`config.mk`:
```
export PLATFORM = asap7
export DESIGN_NAME = fetch_exec_ctrl
export DESIGN_NICKNAME = d
export VERILOG_FILES = /design/src/rtl/cpu_pkg.sv /design/src/rtl/cpu_alu8.sv /design/src/rtl/fetch_exec_ctrl.sv
export SDC_FILE = /design/constraint.sdc
export NUM_CORES = 1
export LEC_CHECK = 0
export ABC_AREA = 0
export BUFFER_PORTS_ARGS = -buffer_cell BUFx2_ASAP7_75t_R
export CORE_UTILIZATION = 58
export CORNER = BC
export CTS_CLUSTER_DIAMETER = 8
export DETAILED_ROUTE_END_ITERATION = 8
export PLACE_DENSITY = 0.82
export SYNTH_ARGS = -nofsm -noshare
export SYNTH_HDL_FRONTEND = slang
export SYNTH_SLANG_ARGS = --single-unit
```
`constraint.sdc`:
```
# times in ps, capacitances in fF
create_clock -name clk -period 378 [get_ports clk]
set_input_delay 0 -clock clk [delete_from_list [all_inputs] [get_ports clk]]
set_output_delay 0 -clock clk [all_outputs]
set_load 5 [all_outputs]
```
`src/rtl/cpu_pkg.sv`:
```
// Shared constants, opcode/state enums and opcode decode helper for the 8-bit CPU.
package cpu_pkg;

  localparam int CPU_ADDR_W = 4;
  localparam int CPU_DATA_W = 8;

  localparam logic [3:0] OPC_PREFIX = 4'b0001;

  typedef enum logic [3:0] {
    OP_LD   = 4'd0,
    OP_ADD  = 4'd1,
    OP_SUB  = 4'd2,
    OP_AND  = 4'd3,
    OP_OR   = 4'd4,
    OP_STO  = 4'd5,
    OP_HALT = 4'd6
  } op_e;

  typedef enum logic [2:0] {
    S_IDLE  = 3'd0,
    S_FETCH = 3'd1,
    S_ADDR  = 3'd2,
    S_EXEC  = 3'd3,
    S_HALT  = 3'd4
  } state_e;

  // An opcode byte is legal only with the fixed prefix and an op in LD..HALT.
  function automatic logic opc_legal(input logic [7:0] b);
    return (b[7:4] == OPC_PREFIX) && (b[3:0] <= 4'd6);
  endfunction

endpackage

```
`src/rtl/cpu_alu8.sv`:
```
// Combinational ALU for the accumulator: LD/ADD/SUB/AND/OR with carry/borrow and zero.
module cpu_alu8
  import cpu_pkg::*;
#(
  parameter int DATA_W = CPU_DATA_W
) (
  input  logic [3:0]        i_op,
  input  logic [DATA_W-1:0] i_acc,
  input  logic [DATA_W-1:0] i_operand,
  output logic [DATA_W-1:0] o_result,
  output logic              o_carry,
  output logic              o_zero
);

  logic [DATA_W:0] w_sum;
  logic [DATA_W:0] w_diff;

  // Extra top bit of the widened sum/difference is the carry/unsigned borrow.
  always_comb begin
    w_sum    = {1'b0, i_acc} + {1'b0, i_operand};
    w_diff   = {1'b0, i_acc} - {1'b0, i_operand};
    o_result = i_acc;
    o_carry  = 1'b0;
    case (i_op)
      OP_LD:   o_result = i_operand;
      OP_ADD:  begin
        o_result = w_sum[DATA_W-1:0];
        o_carry  = w_sum[DATA_W];
      end
      OP_SUB:  begin
        o_result = w_diff[DATA_W-1:0];
        o_carry  = w_diff[DATA_W];
      end
      OP_AND:  o_result = i_acc & i_operand;
      OP_OR:   o_result = i_acc | i_operand;
      default: begin
        o_result = i_acc;
        o_carry  = 1'b0;
      end
    endcase
    o_zero = (o_result == {DATA_W{1'b0}});
  end

endmodule

```
`src/rtl/fetch_exec_ctrl.sv`:
```
// Fetch/operand/execute sequencer for the 8-bit CPU; drives the 16x8 memory
// and holds pc, accumulator and flags.
module fetch_exec_ctrl
  import cpu_pkg::*;
#(
  parameter int                ADDR_W   = CPU_ADDR_W,
  parameter int                DATA_W   = CPU_DATA_W,
  parameter logic [ADDR_W-1:0] RESET_PC = {ADDR_W{1'b0}}
) (
  input  logic              clk,
  input  logic              rst_n,
  input  logic              run,
  output logic [ADDR_W-1:0] mem_addr,
  input  logic [DATA_W-1:0] mem_data,
  output logic [DATA_W-1:0] mem_data_sto,
  output logic              mem_isto,
  output logic [DATA_W-1:0] acc,
  output logic [ADDR_W-1:0] pc,
  output logic              flag_z,
  output logic              flag_c,
  output logic              halted,
  output logic              illegal
);

  localparam logic [ADDR_W-1:0] PC_ONE = {{(ADDR_W-1){1'b0}}, 1'b1};

  state_e            r_state;
  logic [ADDR_W-1:0] r_pc;
  logic [ADDR_W-1:0] r_mar;
  logic [3:0]        r_ir;
  logic [DATA_W-1:0] r_acc;
  logic              r_z;
  logic              r_c;
  logic              r_halted;
  logic              r_illegal;
  logic              r_isto;

  logic [DATA_W-1:0] w_alu_result;
  logic              w_alu_carry;
  logic              w_alu_zero;
  logic [ADDR_W-1:0] w_addr;

  cpu_alu8 #(.DATA_W(DATA_W)) u_alu (
    .i_op      (r_ir),
    .i_acc     (r_acc),
    .i_operand (mem_data),
    .o_result  (w_alu_result),
    .o_carry   (w_alu_carry),
    .o_zero    (w_alu_zero)
  );

  // Memory address: operand address during execute, program counter otherwise.
  always_comb begin
    case (r_state)
      S_EXEC:  w_addr = r_mar;
      default: w_addr = r_pc;
    endcase
  end

  // Main sequencer; the store strobe is armed in S_ADDR so it is low exactly in S_EXEC.
  always_ff @(posedge clk or negedge rst_n) begin
    if (!rst_n) begin
      r_state   <= S_IDLE;
      r_pc      <= RESET_PC;
      r_mar     <= {ADDR_W{1'b0}};
      r_ir      <= 4'd0;
      r_acc     <= {DATA_W{1'b0}};
      r_z       <= 1'b1;
      r_c       <= 1'b0;
      r_halted  <= 1'b0;
      r_illegal <= 1'b0;
      r_isto    <= 1'b1;
    end else begin
      case (r_state)
        S_IDLE: begin
          r_isto <= 1'b1;
          if (run) r_state <= S_FETCH;
          else     r_state <= S_IDLE;
        end
        S_FETCH: begin
          r_isto <= 1'b1;
          r_ir   <= mem_data[3:0];
          r_pc   <= r_pc + PC_ONE;
          if (!opc_legal(mem_data[7:0])) begin
            r_illegal <= 1'b1;
            r_halted  <= 1'b1;
            r_state   <= S_HALT;
          end else if (mem_data[3:0] == OP_HALT) begin
            r_halted <= 1'b1;
            r_state  <= S_HALT;
          end else begin
            r_state <= S_ADDR;
          end
        end
        S_ADDR: begin
          r_mar   <= mem_data[ADDR_W-1:0];
          r_pc    <= r_pc + PC_ONE;
          r_isto  <= (r_ir == OP_STO) ? 1'b0 : 1'b1;
          r_state <= S_EXEC;
        end
        S_EXEC: begin
          r_isto <= 1'b1;
          if (r_ir != OP_STO) begin
            r_acc <= w_alu_result;
            r_z   <= w_alu_zero;
            r_c   <= w_alu_carry;
          end else begin
            r_acc <= r_acc;
          end
          r_state <= S_FETCH;
        end
        S_HALT: begin
          r_isto   <= 1'b1;
          r_halted <= 1'b1;
          r_state  <= S_HALT;
        end
        default: begin
          r_isto  <= 1'b1;
          r_state <= S_IDLE;
        end
      endcase
    end
  end

  assign mem_addr     = w_addr;
  assign mem_data_sto = r_acc;
  assign mem_isto     = r_isto;
  assign acc          = r_acc;
  assign pc           = r_pc;
  assign flag_z       = r_z;
  assign flag_c       = r_c;
  assign halted       = r_halted;
  assign illegal      = r_illegal;

endmodule

```
`asap7_excerpts/config.mk`:
```
# Some lines of asap7/config.mk
# The design's config.mk overrides what is set with ?=.
export DONT_USE_CELLS          = *x1p*_ASAP7* *xp*_ASAP7*
export DONT_USE_CELLS          += SDF* ICG*
export IO_PLACER_H             ?= M4
export IO_PLACER_V             ?= M5
export PLACE_DENSITY ?= 0.60
export MIN_ROUTING_LAYER       ?= M2
export MIN_CLK_ROUTING_LAYER   ?= M4
export MAX_ROUTING_LAYER       ?= M7
```
`asap7_excerpts/tech.lef`:
```
# Some lines of asap7/lef/asap7_tech_1x_201209.lef
LAYER M1
  TYPE ROUTING ;
  DIRECTION VERTICAL ;
  PITCH 0.036 ;
  WIDTH 0.018 ;
END M1
LAYER M2
  TYPE ROUTING ;
  DIRECTION HORIZONTAL ;
  WIDTH 0.018 ;
  PITCH 0.045 0.036 ;
END M2
LAYER M3
  TYPE ROUTING ;
  DIRECTION VERTICAL ;
  PITCH 0.036 ;
  WIDTH 0.018 ;
END M3
LAYER M4
  TYPE ROUTING ;
  DIRECTION HORIZONTAL ;
  PITCH 0.048 ;
  WIDTH 0.024 ;
END M4
LAYER M5
  TYPE ROUTING ;
  DIRECTION VERTICAL ;
  PITCH 0.048 ;
  WIDTH 0.024 ;
END M5
LAYER M6
  TYPE ROUTING ;
  DIRECTION HORIZONTAL ;
  PITCH 0.064 ;
  WIDTH 0.032 ;
END M6
LAYER M7
  TYPE ROUTING ;
  DIRECTION VERTICAL ;
  PITCH 0.064 ;
  WIDTH 0.032 ;
  TYPE ROUTING ;
  DIRECTION VERTICAL ;
END M7
# Some lines of asap7/lef/asap7sc7p5t_28_R_1x_220121a.lef
SITE asap7sc7p5t
  CLASS CORE ;
  SIZE 0.054 BY 0.270 ;
END asap7sc7p5t
```
`asap7_excerpts/setRC.tcl`:
```
# Some lines of asap7/setRC.tcl
# Resistance in kohm and capacitance in fF, per um of wire. Final timing uses extracted values instead.
set_layer_rc -layer M2 -resistance 4.62311E-02 -capacitance 1.84542E-01
set_layer_rc -layer M3 -resistance 3.63251E-02 -capacitance 1.53955E-01
set_layer_rc -layer M4 -resistance 2.03083E-02 -capacitance 1.89434E-01
set_layer_rc -layer M5 -resistance 1.93005E-02 -capacitance 1.71593E-01
set_layer_rc -layer M6 -resistance 1.18619E-02 -capacitance 1.76146E-01
set_layer_rc -layer M7 -resistance 1.25311E-02 -capacitance 1.47030E-01
set_wire_rc -signal -resistance 3.23151E-02 -capacitance 1.73323E-01
set_wire_rc -clock -resistance 5.13971E-02 -capacitance 1.44549E-01
```
`asap7_excerpts/cells.lib`:
```
/* Parts of the Liberty data used for synthesis and timing (excerpt, values as in the source). It
   holds, for a selection of cell families, the type with the most instances after synthesis (run
   1). It also covers part of the worst setup path after layout (run 1). Some of that path's arcs
   have their delay table, in full. Of an arc's conditions, only those that set its delay on the
   path are kept. Units and nominal conditions, the same in each file, are given once. Other cells,
   attributes and tables are omitted. */
/* asap7/lib/NLDM/asap7sc7p5t_AO_RVT_FF_nldm_211120.lib.gz */
library (asap7sc7p5t_AO_RVT_FF_nldm_211120) {
  delay_model : table_lookup;
  capacitive_load_unit (1,ff);
  leakage_power_unit : "1pW";
  time_unit : "1ps";
  voltage_unit : "1V";
  nom_temperature : 0;
  nom_voltage : 0.77;
  operating_conditions (PVT_0P77V_0C) {
    process : 1;
    temperature : 0;
    voltage : 0.77;
  }
  lu_table_template (delay_template_7x7_x1) {
    variable_1 : input_net_transition;
    variable_2 : total_output_net_capacitance;
  }
  cell (AO21x1_ASAP7_75t_R) {
    area : 0.08748;
    leakage_power () {
      value : 82.0151;
    }
    pin (Y) {
      direction : output;
      function : "(A1 * A2) + (B)";
      max_capacitance : 46.08;
    }
    pin (A1) {
      direction : input;
      capacitance : 0.620008;
    }
    pin (A2) {
      direction : input;
      capacitance : 0.634173;
    }
    pin (B) {
      direction : input;
      capacitance : 0.634463;
    }
  }
  cell (AOI211x1_ASAP7_75t_R) {
    area : 0.17496;
    pin (Y) {
      direction : output;
      function : "(!A1 * !B * !C) + (!A2 * !B * !C)";
      max_capacitance : 46.08;
      timing () {
        related_pin : "C";
        timing_sense : negative_unate;
        timing_type : combinational;
        when : "(!A1 * A2 * !B)";
        cell_rise (delay_template_7x7_x1) {
          index_1 ("5, 10, 20, 40, 80, 160, 320");
          index_2 ("0.72, 1.44, 2.88, 5.76, 11.52, 23.04, 46.08");
          values ( \
            "8.62876, 11.4695, 17.0138, 27.9258, 49.6678, 93.0917, 179.907", \
            "9.93695, 12.7942, 18.3598, 29.3184, 51.086, 94.5033, 181.261", \
            "12.3936, 15.6823, 21.2399, 32.1531, 53.9814, 97.3036, 184.109", \
            "15.6179, 19.7792, 26.7453, 38.2158, 59.9911, 103.195, 189.749", \
            "19.9691, 25.2991, 34.158, 48.8646, 72.2692, 115.309, 202.041", \
            "26.06, 32.825, 44.1314, 62.9983, 92.4492, 140.221, 226.605", \
            "34.7871, 43.4214, 57.6496, 81.7242, 120.511, 179.88, 275.721" \
          );
        }
      }
    }
    pin (A1) {
      direction : input;
      capacitance : 0.91577;
    }
    pin (A2) {
      direction : input;
      capacitance : 0.997;
    }
    pin (B) {
      direction : input;
      capacitance : 0.975073;
    }
    pin (C) {
      direction : input;
      capacitance : 1.05968;
    }
  }
}
/* asap7/lib/NLDM/asap7sc7p5t_INVBUF_RVT_FF_nldm_220122.lib.gz */
library (asap7sc7p5t_INVBUF_RVT_FF_nldm_211120) {
  cell (BUFx2_ASAP7_75t_R) {
    area : 0.0729;
    leakage_power () {
      value : 86.9786;
    }
    pin (Y) {
      direction : output;
      function : "A";
      max_capacitance : 92.16;
    }
    pin (A) {
      direction : input;
      capacitance : 0.577042;
    }
  }
  cell (INVx1_ASAP7_75t_R) {
    area : 0.04374;
    leakage_power () {
      value : 32.6162;
    }
    pin (Y) {
      direction : output;
      function : "!A";
      max_capacitance : 46.08;
    }
    pin (A) {
      direction : input;
      capacitance : 0.683716;
    }
  }
}
/* asap7/lib/NLDM/asap7sc7p5t_SIMPLE_RVT_FF_nldm_211120.lib.gz */
library (asap7sc7p5t_SIMPLE_RVT_FF_nldm_250407) {
  lu_table_template (delay_template_7x7) {
    variable_1 : input_net_transition;
    variable_2 : total_output_net_capacitance;
  }
  cell (FAx1_ASAP7_75t_R) {
    area : 0.20412;
    pin (CON) {
      direction : output;
      function : "(!A * !B) + (!A * !CI) + (!B * !CI)";
      max_capacitance : 46.08;
      timing () {
        related_pin : "B";
        timing_sense : negative_unate;
        timing_type : combinational;
        when : "(!A * CI)";
        cell_rise (delay_template_7x7) {
          index_1 ("5, 10, 20, 40, 80, 160, 320");
          index_2 ("0.72, 1.44, 2.88, 5.76, 11.52, 23.04, 46.08");
          values ( \
            "14.9759, 18.8182, 26.2972, 41.0202, 70.279, 128.663, 245.347", \
            "16.3148, 20.2073, 27.7432, 42.5337, 71.8352, 130.242, 246.927", \
            "19.2649, 23.1567, 30.7468, 45.6211, 74.9843, 133.427, 250.156", \
            "24.4961, 29.095, 36.9912, 51.918, 81.3386, 139.82, 256.619", \
            "31.6941, 37.6216, 47.7828, 64.6741, 94.174, 152.795, 269.568", \
            "41.9526, 49.5705, 62.6041, 84.5851, 119.745, 178.89, 295.66", \
            "57.4258, 66.7997, 83.5005, 111.883, 157.553, 229.452, 348.176" \
          );
        }
      }
    }
    pin (SN) {
      direction : output;
      function : "(A * B * !CI) + (A * !B * CI) + (!A * B * CI) + (!A * !B * !CI)";
      max_capacitance : 46.08;
    }
    pin (A) {
      direction : input;
      capacitance : 2.04328;
    }
    pin (B) {
      direction : input;
      capacitance : 2.24198;
    }
    pin (CI) {
      direction : input;
      capacitance : 1.65129;
    }
  }
  cell (NAND2x1_ASAP7_75t_R) {
    area : 0.08748;
    cell_leakage_power : 73.0228;
    leakage_power () {
      value : 73.0228;
    }
    pin (Y) {
      direction : output;
      function : "(!A) + (!B)";
      max_capacitance : 46.08;
    }
    pin (A) {
      direction : input;
      capacitance : 1.07898;
    }
    pin (B) {
      direction : input;
      capacitance : 1.08055;
    }
  }
}
/* asap7/lib/NLDM/asap7sc7p5t_SEQ_RVT_FF_nldm_220123.lib */
library (asap7sc7p5t_SEQ_RVT_FF_nldm_220123) {
  cell (DFFASRHQNx1_ASAP7_75t_R) {
    area : 0.37908;
    leakage_power () {
      value : 190.671;
    }
    pin (QN) {
      direction : output;
      function : "IQN";
      max_capacitance : 46.08;
    }
    pin (CLK) {
      direction : input;
      capacitance : 0.503152;
    }
    pin (D) {
      direction : input;
      capacitance : 0.623429;
    }
    pin (RESETN) {
      direction : input;
      capacitance : 0.802909;
    }
    pin (SETN) {
      direction : input;
      capacitance : 1.16446;
    }
    ff (IQN,IQNN) {
      clear : "!SETN";
      clocked_on : "CLK";
      next_state : "!D";
      preset : "!RESETN";
    }
  }
}
```
* Word level (Yosys, flattened, before mapping) *
Index checks and enable logic that the tools add are counted.

storage, ports and cells
  word-level logic and storage cells = 51
  register bits = 28

cells by class
  reduce and logical (&&, ||, !) cells = 9
  $lt $le $gt $ge = 1
  eq/ne operators = 13
  muxes and demuxes = 12
  bitwise logic cells = 3
  add/sub/neg operators = 3

operators by type and width
  operator                                                               count
  8-bit case mux with 5 select lines                                     1
  3-bit case mux with 5 select lines                                     1
  4-bit by 3-bit == test with 1-bit output, second input constant        3
  8-bit by 8-bit adder with 9-bit output                                 1
  8-bit by 8-bit subtractor with 9-bit output                            1
  8-bit AND                                                              1
  4-bit by 1-bit == test with 1-bit output, second input constant        2
  4-bit by 2-bit == test with 1-bit output, second input constant        2
  8-bit logical NOT                                                      1
  8-bit bitwise OR                                                       1
  3-bit by 2-bit == test with 1-bit output, second input constant        2
  3-bit two-way mux                                                      2
  2-bit AND reduction                                                    3
  1-bit two-way mux                                                      5
  4-bit by 1-bit adder with 4-bit output, second input constant          1
  4-bit by 3-bit <= comparator with 1-bit output, second input constant  1
  4-bit logical NOT                                                      1
  4-bit two-way mux                                                      1
  4-bit by 3-bit != test with 1-bit output, second input constant        1
  1-bit case mux with 2 select lines                                     2
  3-bit by 1-bit == test with 1-bit output, second input constant        1
  3-bit == test, second input constant                                   1
  3-bit logical NOT                                                      1
  3-bit != test, second input constant                                   1
  other kinds (4)                                                        4

* Depth between registers and ports, before layout *
Gate-level depths: netlist (run 1).

  word-level depth = 4
  mapped depth = 12

* By module *
From an unflattened synthesis (run 1), not the netlist that was laid out.

second synthesis, totals
  cell total of the unflattened synthesis = 295
  area total of the unflattened synthesis = 37.718 µm²

by module, submodules not included
  module           times used  cells each  area each (µm²)
  fetch_exec_ctrl  1           141         20.354
  cpu_alu8         1           154         17.365

* Worst setup path after synthesis (run 1) *
OpenSTA, ideal clock, no wires.

  kind = register to register
  from = register r_acc[0], in the netlist acc[0]
  to = register r_z, in the netlist flag_z
  arrival time = 283.8 ps
  period minus slack after synthesis = 298.8 ps
  path slack = 79.2 ps
  stages on the path, launching flop included = 13
  path buffers = 0
  cells stage by stage = DFFASRHQNx1 -> INVx1 -> AND2x2 -> FAx1 -> INVx1 -> FAx1 -> INVx1 -> MAJx2 -> MAJx2 -> OA211x2 -> AOI211x1 -> AND4x1 -> AO32x1

on the way
  cells in the longest elaborated chain, start to end = 3

RTL lines
  what                                                                 RTL line                text
  start, declared                                                      fetch_exec_ctrl.sv:31   logic [DATA_W-1:0] r_acc;
  start signal, assigned                                               fetch_exec_ctrl.sv:67   r_acc <= {DATA_W{1'b0}};
  start signal, assigned                                               fetch_exec_ctrl.sv:104  r_acc <= w_alu_result;
  start signal, assigned                                               fetch_exec_ctrl.sv:108  r_acc <= r_acc;
  8-bit by 8-bit subtractor with 9-bit output (tied with other cells)  cpu_alu8.sv:21          w_diff = {1'b0, i_acc} - {1'b0, i_operand};
  8-bit case mux with 5 select lines (*)                               cpu_alu8.sv:24          case (i_op)
  8-bit logical NOT (*)                                                cpu_alu8.sv:41          o_zero = (o_result == {DATA_W{1'b0}});
  end signal, assigned                                                 fetch_exec_ctrl.sv:105  r_z <= w_alu_zero;
  end, declared                                                        fetch_exec_ctrl.sv:32   logic r_z;

Mark *: on every way between the ends. The rest lies on a longest branch, timed or not.
A chain may end at the register's enable or synchronous reset.

* Final worst setup path (run 1) *
  from = register r_acc[1], in the netlist acc[1]
  to = register r_z, in the netlist flag_z

Same word-level chain as after synthesis.

* The excerpt's cells in the synthesized netlist (run 1) *
cells by type
  library cell                   count  total area (µm²)
  INVx1                          31     1.356
  DFFASRHQNx1                    28     10.614
  NAND2x1                        22     1.925
  AO21x1                         18     1.575
  BUFx2                          15     1.094
  FAx1                           3      0.612
  AOI211x1                       2      0.350
  types not in the excerpt (31)  154    18.196
  all cells                      273    35.721

* Slew, load and delay along the final worst setup path (run 1) *
With extracted wires. A load is pins plus wire; the timer also models wire resistance, so a delay can differ from the table's value at that load.

start of the path
  kind = register to register
  launch clock arrival = 39.0 ps

arcs
  library cell  pins       edge in and out  input wire delay (ps)  input slew (ps)  load capacitance (fF)  arc delay (ps)  arrival at the output (ps)
  DFFASRHQNx1   CLK to QN  rise to rise     0.0                    36.7             5.82                   63.5            102.5
  INVx1         A to Y     rise to fall     0.4                    45.0             5.12                   26.1            129.0
  FAx1          B to CON   fall to rise     0.3                    35.7             1.50                   28.1            157.4
  INVx1         A to Y     rise to fall     0.1                    36.0             1.71                   13.4            170.9
  FAx1          CI to CON  fall to rise     0.1                    17.0             0.72                   17.1            188.0
  INVx1         A to Y     rise to fall     0.0                    28.1             2.50                   14.8            202.8
  MAJx2         C to Y     fall to fall     0.2                    19.0             1.17                   22.5            225.5
  MAJx2         C to Y     fall to fall     0.1                    8.5              3.20                   23.3            249.0
  OA211x2       A1 to Y    fall to fall     0.2                    14.4             1.23                   23.9            273.1
  AOI211x1      C to Y     fall to rise     0.1                    10.5             1.46                   13.0            286.2
  AND4x1        B to Y     rise to rise     0.1                    19.8             0.67                   23.0            309.4
  AO32x1        A3 to Y    rise to rise     0.0                    10.0             0.67                   17.7            327.1

end of the path
  arrival time = 327.1 ps
  data required time = 403.7 ps
  path slack = 76.6 ps

==> results of run 1 <==
## Yosys cell counts, drive strengths merged
cell,number
NAND2,22
OR5,2
NOR2,11
AND2,14
OA211,6
AO22,7
AO21,18
OA22,2
FA,3
AOI22,4
XOR2,5
MAJ,11
AOI21,5
OA31,2
OR4,4
OA222,2
NAND3,2
TIEHI,1
DFFASRHQN,28
AO32,1
INV,34
AOI221,3
OR2,3
OAI21,8
AND3,8
AND4,4
OA21,13
OAI22,1
BUF,23
OR3,6
AO221,4
AOI211,2
XNOR2,14
## cell type report
| cell class | instances | area share, % |
|---|---|---|
| clock buffers | 3 | 0.536 |
| flip-flops and latches | 28 | 26.0 |
| multi-input cells | 187 | 53.0 |
| tie cells | 28 | 3.00 |
| well taps | 56 | 4.00 |
| repair buffers | 53 | 9.47 |
| inverters | 34 | 3.79 |
| clock inverters | 1 | 0.179 |
## power groups by stage
| stage | Sequential (W) | Combinational, W | Clock [W] |
|---|---|---|---|
| after floorplan | 0.0000732 | 0.0000295 | 0 |
| after global placement | 0.0000732 | 0.0000366 | 0 |
| after detailed placement | 0.0000732 | 0.0000368 | 0 |
| after CTS | 0.0000708 | 0.0000399 | 0.0000492 |
| after global routing | 0.0000708 | 0.0000419 | 0.0000513 |
| final | 0.0000708 | 0.0000402 | 0.0000481 |
## per-layer routing
| layer | part of all wire, % | vias to the layer above |
|---|---|---|
| M7 | 0 | - |
| M6 | 0 | 0 |
| M5 | 3.6 | 0 |
| M4 | 11 | 31 |
| M3 | 50 | 195 |
| M2 | 35 | 1467 |
| M1 | - | 1022 |
## final timing paths
| check | end | slack, ps | from |
|---|---|---|---|
| max | flag_z | 77 | acc[1] |
| min | r_mar[3] | 0.9 | mem_data[3] |
| max reg2reg | flag_z | 77 | acc[1] |
| min reg2reg | flag_z | 47 | flag_z |
| max in group asynchronous | flag_z | 326 | rst_n |
| min in group asynchronous | halted | 1 | rst_n |
## flip-flops by register name (all words and copies together) (netlist names)
signal    flops
r_ir          4
halted        1
r_mar         4
acc           8
flag_z        1
pc            4
flag_c        1
mem_isto      1
r_state       3
illegal       1
## cell usage in the layout, fill, tap and decap left out
cell,synthesis,layout
AND3x1,8,8
TIEHIx1,1,28
FAx1,3,3
INVx1,31,31
XNOR2x2,14,14
NAND3x1,2,2
OR2x2,3,3
AOI211x1,2,2
OR5x1,2,2
AO32x1,1,1
AO22x1,5,5
AND2x2,14,14
AOI221x1,3,3
AO221x1,4,4
XOR2x2,5,5
MAJx2,11,11
OR4x1,4,4
BUFx2,15,56
OA222x2,2,2
AND4x1,4,4
NAND2x1,22,22
NOR2x1,11,11
OR3x1,6,6
INVx2,2,2
OA21x2,13,13
OAI22x1,1,1
INVx3,1,2
AO22x2,2,2
OA22x2,2,2
AO21x1,18,18
OAI21x1,8,8
AOI21x1,5,5
DFFASRHQNx1,28,28
OA31x2,2,2
AOI22x1,4,4
OA211x2,6,6
## per-stage QoR
step	std cells	worst slack, ps	area, um2	util (%)	hold WS [ps]
2_1_floorplan	300	79.2	36.9	-	-25.8
3_3_place_gp	372	91.5	39.5	67.1	16.8
3_5_place_dp	372	86.1	39.5	67.1	17.4
4_1_cts	390	78.0	40.8	69.4	0.0949
5_1_grt	390	70.4	40.8	69.4	0.239
6_report	390	76.6	40.8	69.4	0.858
## worst reg2reg max path: stages, from the launching register on
cell and delay [ps]:
DFFASRHQNx1 63, INVx1 26, FAx1 28, INVx1 14, FAx1 17, INVx1 15, MAJx2 23, MAJx2 23
OA211x2 24, AOI211x1 13, AND4x1 23, AO32x1 18
## cells by family after synthesis
family,count (synthesis)
AO/OA/AOI/OAI,78
other,1
adder cells (fa/ha/maj),14
buffers and inverters,57
flip-flops,28
AND/OR/NAND/NOR,76
XOR/XNOR,19
## what timing repair did
| item | CTS | global route |
|---|---|---|
| gates resized for setup | 0 | 0 |
| setup endpoints to repair | 0 | 0 |
| hold endpoints to repair | 39 | 0 |
| hold buffers | 14 | 0 |
==> summary.md, run 1 <==
| Metric | Value |
|---|---|
| Routed length on M3 | `363 um` |
| Number of buffers added on ports | `39` |
| Max incr delay on CP | `63 ps` |
| Compound-gate portion of the synthesized area | `26.7%` |
| Top-area cell type share of the netlist area | `29.7%` |
| Crit path time final | `301 ps` |
| Worst-path clk slew | `37 ps` |
| Die area | `97.0 um2` |
| Adder-Cell Fraction of Synth Area | `5.76%` |
| Slew @ Worst Pin | `94.2 ps` |
| Fin crit share | `79.7%` |
| Total Routing Usage GR | `9.23%` |
| Max_cap viols | `0` |
| Top delay family on crit path | `adder cells` |
| Row Count | `28` |
| Critical path arrival | `327 ps` |
| Synth warnings | `1` |
| CTS tree | `done` |
| M4 usage | `1.79%` |
| Global route hottest layer | `M2` |
| Clk pwr share | `30.2%` |
| Chip Width | `9.85 um` |
| Hold depth | `3` |
| DRT antenna net count | `0` |
| Clock root cell | `BUFx2` |
| Synthesized cell area | `35.7 um2` |
| Mean routed wirelength per cell | `1.85 um` |
| Global placement routability congestion | `0.532` |
| Post-synth top area cell | `DFFASRHQNx1` |
| Worst path cell trace | `INVx1, FAx1, INVx1, FAx1, INVx1, MAJx2, MAJx2, OA211x2, AOI211x1, AND4x1, AO32x1` |
| Post-Route Setup TNS | `0 ps` |
| Overflow after GRT | `0` |
| Initial drt markers | `86` |
| VDD IR max | `1360 uV` |
| Fill cells | `330` |
| Worst path depth | `11` |
| Xor-xnor portion of the synthesized cell area | `8.53%` |
| CP endpoint kind | `flip-flop` |
| I/O pins | `40` |
| Worst EP required | `404 ps` |
| P_sw | `0.0000572 W` |
| Post-DP HPWL | `550 um` |
| Total power | `0.000159 W` |
| Syn avg cell area | `0.131 um2` |
| PwrDens | `3900 nW/um2` |
| Vias in the first global route | `2464` |
| Switching share of power | `36.0%` |
| Area contributors post-synth | `DFFASRHQNx1 30%, XNOR2x2 6.3%, NAND2x1 5.4%` |
| CP bufs+invs | `3` |
| Part of the Yosys area used for sequential elements | `29.7%` |
| Setup violations, final | `0` |
| CTS buffer count | `3` |
| Status | `complete, no violations` |
| Crit Path Category | `flip-flop to flip-flop` |
| Post-synthesis simple-gate area fraction | `19.5%` |
| Maximum fanout along the worst path | `5` |
| Share of cells above drive strength 1 | `40.1%` |
| Yosys cell types | `38` |
| Antenna cells | `0` |
| Synthesis-to-layout area growth | `14.2%` |
| Clk buf depth | `2` |
| Logic pwr share | `25.3%` |
| Die extent in y | `9.85 um` |
| RSZ-0062 raised after global routing | `no` |
| Fmax | `3320 MHz` |
| Most common cell on crit path | `INVx1` |
| Reg2Reg Depth | `11` |
| HP Class | `input port to flip-flop` |
| Worst setup SP type | `flip-flop` |
| Hold Fails Final Rpt | `0` |
| First-pass GRT wire length | `1170 um` |
| Routed WL | `720 um` |
| Clock Skews | `4.01 ps` |
| Core area | `58.8 um2` |
| Register area | `10.6 um2` |
| GR Util M2 | `21.4%` |
| Post-CTS Setup Bufs | `0` |
| Critical-path top delay cell | `DFFASRHQNx1` |
| Power Internal | `0.000102 W` |
| Slew HR | `70.6%` |
| Sequential share of power | `44.5%` |
| CTS sink count | `28` |
| Via Count | `2715` |
| Count of final max-slew check failures | `0` |
| Synthesized instance count | `273` |
| GR M3 Demand/Resource | `18.9%` |
| FF+latch count, synth | `28` |
| Worst-Skew Late Latency | `39 ps` |
| M4 WL | `78 um` |
| M2 WL | `252 um` |
| Leak pwr | `25.1 nW` |
| Largest family of logic cells by synthesized area | `compound AO/OA/AOI/OAI gates` |
| Starting Density | `60.8%` |
| H-tree depth | `1` |
| Final net count | `349` |
| DRT Pass-1 Iters | `4` |
| DRC viols | `0` |
| Area used by multi-input combinational logic | `21.6 um2` |
| Largest net degree at the start of global routing | `29` |
| Avg Vias per Cell | `6.96` |
No activity file was read; power rests on OpenSTA's default activity.
==> run 2, diff against run 1 <==
- CORE_UTILIZATION: 58 -> 53
- PLACE_DENSITY: 0.82 -> 0.79
- clock period: 378 -> 270 ps (I/O delays scaled with it)
==> summary.md, run 2 (synthesis gave the netlist of run 1 again) <==
| Metric | Value |
|---|---|
| Fmax | `3670 MHz (was 3320 MHz)` |
| Logic pwr share | `25.7% (was 25.3%)` |
| Final Instance Area | `42.4 um2 (was 40.8 um2)` |
| Starting Density | `54.1% (was 60.8%)` |
| Row Count | `30 (was 28)` |
| Maximum fanout along the worst path | `4 (was 5)` |
| Crit Path Category | `flip-flop to flip-flop (unchanged)` |
| Number of buffers added on ports | `39 (unchanged)` |
| VDD IR max | `2200 uV (was 1360 uV)` |
| Max FFs per register | `8 (unchanged)` |
| Leak pwr | `27.1 nW (was 25.1 nW)` |
| Vias in the first global route | `2599 (was 2464)` |
| Status | `complete, but fails checks (was complete, no violations)` |
| Max incr delay on CP | `56 ps (was 63 ps)` |
| Most frequent cells in the layout | `58 x BUFx2, 29 x INVx1, 28 x DFFASRHQNx1, 28 x TIEHIx1, 22 x NAND2x1 (was 56 x BUFx2, 31 x INVx1, 28 x DFFASRHQNx1, 28 x TIEHIx1, 22 x NAND2x1)` |
| Chip Width | `10.2 um (was 9.85 um)` |
| Worst EP required | `300 ps (was 404 ps)` |
| Critical path arrival | `303 ps (was 327 ps)` |
| Initial drt markers | `70 (was 86)` |
| Sequential share of power | `43.7% (was 44.5%)` |
| DRC viols | `0 (unchanged)` |
| Slew @ Worst Pin | `97.3 ps (was 94.2 ps)` |
| Global placement routability congestion | `0.587 (was 0.532)` |
| Worst path cell trace | `INVx2, AND2x4, FAx1, INVx1, FAx1, INVx1, MAJx2, MAJx2, OA211x2, AOI211x1, AND4x1, AO32x1 (was INVx1, FAx1, INVx1, FAx1, INVx1, MAJx2, MAJx2, OA211x2, AOI211x1, AND4x1, AO32x1)` |
| Core area | `66.0 um2 (was 58.8 um2)` |
| Placed inst area | `40.6 um2 (was 39.5 um2)` |
| Clock Skews | `3.48 ps (was 4.01 ps)` |
| H-tree depth | `1 (unchanged)` |
| Die extent in y | `10.2 um (was 9.85 um)` |
| CTS sink count | `28 (unchanged)` |
| DRT Pass-1 Iters | `4 (unchanged)` |
| Count of final max-slew check failures | `0 (unchanged)` |
| Power Internal | `0.000144 W (was 0.000102 W)` |
| Final WS setup | `-2.70 ps (was 76.6 ps)` |
| CTS buffer count | `3 (unchanged)` |
| Final net count | `366 (was 349)` |
| Overflow after GRT | `0 (unchanged)` |
| Total power | `0.000227 W (was 0.000159 W)` |
| Routed WL | `745 um (was 720 um)` |
| Critical-path top delay cell | `DFFASRHQNx1 (unchanged)` |
| Dpl ws | `-2.62 ps (was 86.1 ps)` |
| Crit path time final | `273 ps (was 301 ps)` |
| Antenna cells | `0 (unchanged)` |
| HP Class | `input port to asynchronous set/reset pin (was input port to flip-flop)` |
| Worst-path clk slew | `38 ps (was 37 ps)` |
| Failing checks | `setup timing` |
| Hold Fails Final Rpt | `0 (unchanged)` |
| Total Routing Usage GR | `9.06% (was 9.23%)` |
| Most common cell after layout, fill and taps aside | `BUFx2 (unchanged)` |
| Clk buf depth | `2 (unchanged)` |
| Mean routed wirelength per cell | `1.81 um (was 1.85 um)` |
| Max_cap viols | `0 (unchanged)` |
| Avg Vias per Cell | `6.87 (was 6.96)` |
| Synthesis-to-layout area growth | `18.8% (was 14.2%)` |
| Post-DP HPWL | `565 um (was 550 um)` |
| Clk pwr share | `30.6% (was 30.2%)` |
| Switching share of power | `36.4% (was 36.0%)` |
| Share of cells above drive strength 1 | `43.6% (was 40.1%)` |
| Via Count | `2824 (was 2715)` |
| P_sw | `0.0000827 W (was 0.0000572 W)` |
| Worst setup SP type | `flip-flop (unchanged)` |
| PwrDens | `5350 nW/um2 (was 3900 nW/um2)` |
| Clock root cell | `BUFx2 (unchanged)` |
| CTS tree | `done (unchanged)` |
| Worst-Skew Late Latency | `40 ps (was 39 ps)` |
| Slew HR | `69.6% (was 70.6%)` |
| Hold slack | `0.670 ps (was 0.858 ps)` |
| CP endpoint kind | `flip-flop (unchanged)` |
| I/O pins | `40 (unchanged)` |
| Largest net degree at the start of global routing | `29 (unchanged)` |
| RSZ-0062 raised after global routing | `yes (was no)` |
| Setup violations, final | `1 (was 0)` |
| Die area | `104 um2 (was 97.0 um2)` |
| Fin crit share | `101% (was 79.7%)` |
| First-pass GRT wire length | `1200 um (was 1170 um)` |
| DRT antenna net count | `0 (unchanged)` |
==> run 2: changes by cell type in the layout (fill, tap and decap cells not counted), sizes merged <==
cell / delta
BUF: +17
==> run 2: power by group through the flow <==
stage	clock network (W)	logic, W	registers, W
5_1_grt	0.0000733	0.0000610	0.0000992
6_report	0.0000694	0.0000584	0.0000991
4_1_cts	0.0000698	0.0000577	0.0000991
3_3_place_gp	0	0.0000522	0.000102
2_1_floorplan	0	0.0000416	0.000102
3_5_place_dp	0	0.0000526	0.000102
==> run 2: through the flow <==
stage                     std cells  setup TNS [ps]  util, %
after CTS                       409           -2.27     64.0
final                           411           -2.70     64.3
after global placement          387               0     61.5
after global routing            411           -13.9     64.3
after floorplan                 300           -16.8        -
after detailed placement        387           -2.62     61.5
==> run 2: final timing paths <==
check / slack (ps) / cells after the start / from / end
min in group clk: 4 / 4 / mem_data[1] / r_state[2]
max reg2reg: -3 / 12 / acc[0] / flag_z
max: -3 / 12 / acc[0] / flag_z
max in group asynchronous: 218 / 4 / rst_n / flag_z
min: 0.7 / 4 / rst_n / r_state[1]
min reg2reg: 48 / 2 / illegal / illegal
==> run 2: what timing repair did <==
| item | 4_1_cts | 5_1_grt |
|---|---|---|
| endpoints found under the setup margin | 1 | 3 |
| pin swaps | 6 | 1 |
| setup buffers | 3 | 1 |
| hold buffers | 15 | 1 |
| resized for setup | 0 | 0 |
| hold endpoints to repair | 39 | 1 |
==> run 2: routing by layer <==
metal | routed length (um) | track usage [%]
M2 | 252 | 20.3
M3 | 387 | 19.6
M4 | 77 | 1.64
M5 | 27 | 2.29
M6 | 0 | 0
M7 | 0 | 0
==> run 2: layout make-up <==
class	instances	area [um2]
tie	28	1.22
fill	384	23.6
clock buffer	3	0.219
timing repair buffer	70	5.32
multi-input combinational	187	21.7
sequential	28	10.6
tap	60	1.75
clock inverter	1	0.0729
inverter	34	1.57
==> run 2: worst max-delay path: cells and delay by family, from the launching register on <==
| kind | cells | cell delay (ps) |
|---|---|---|
| adders and majority gates | 4 | 77 |
| DFF | 1 | 56 |
| AOI/OAI and AO/OA | 3 | 54 |
| and+or+nand+nor | 2 | 37 |
| buffers and inverters | 3 | 36 |
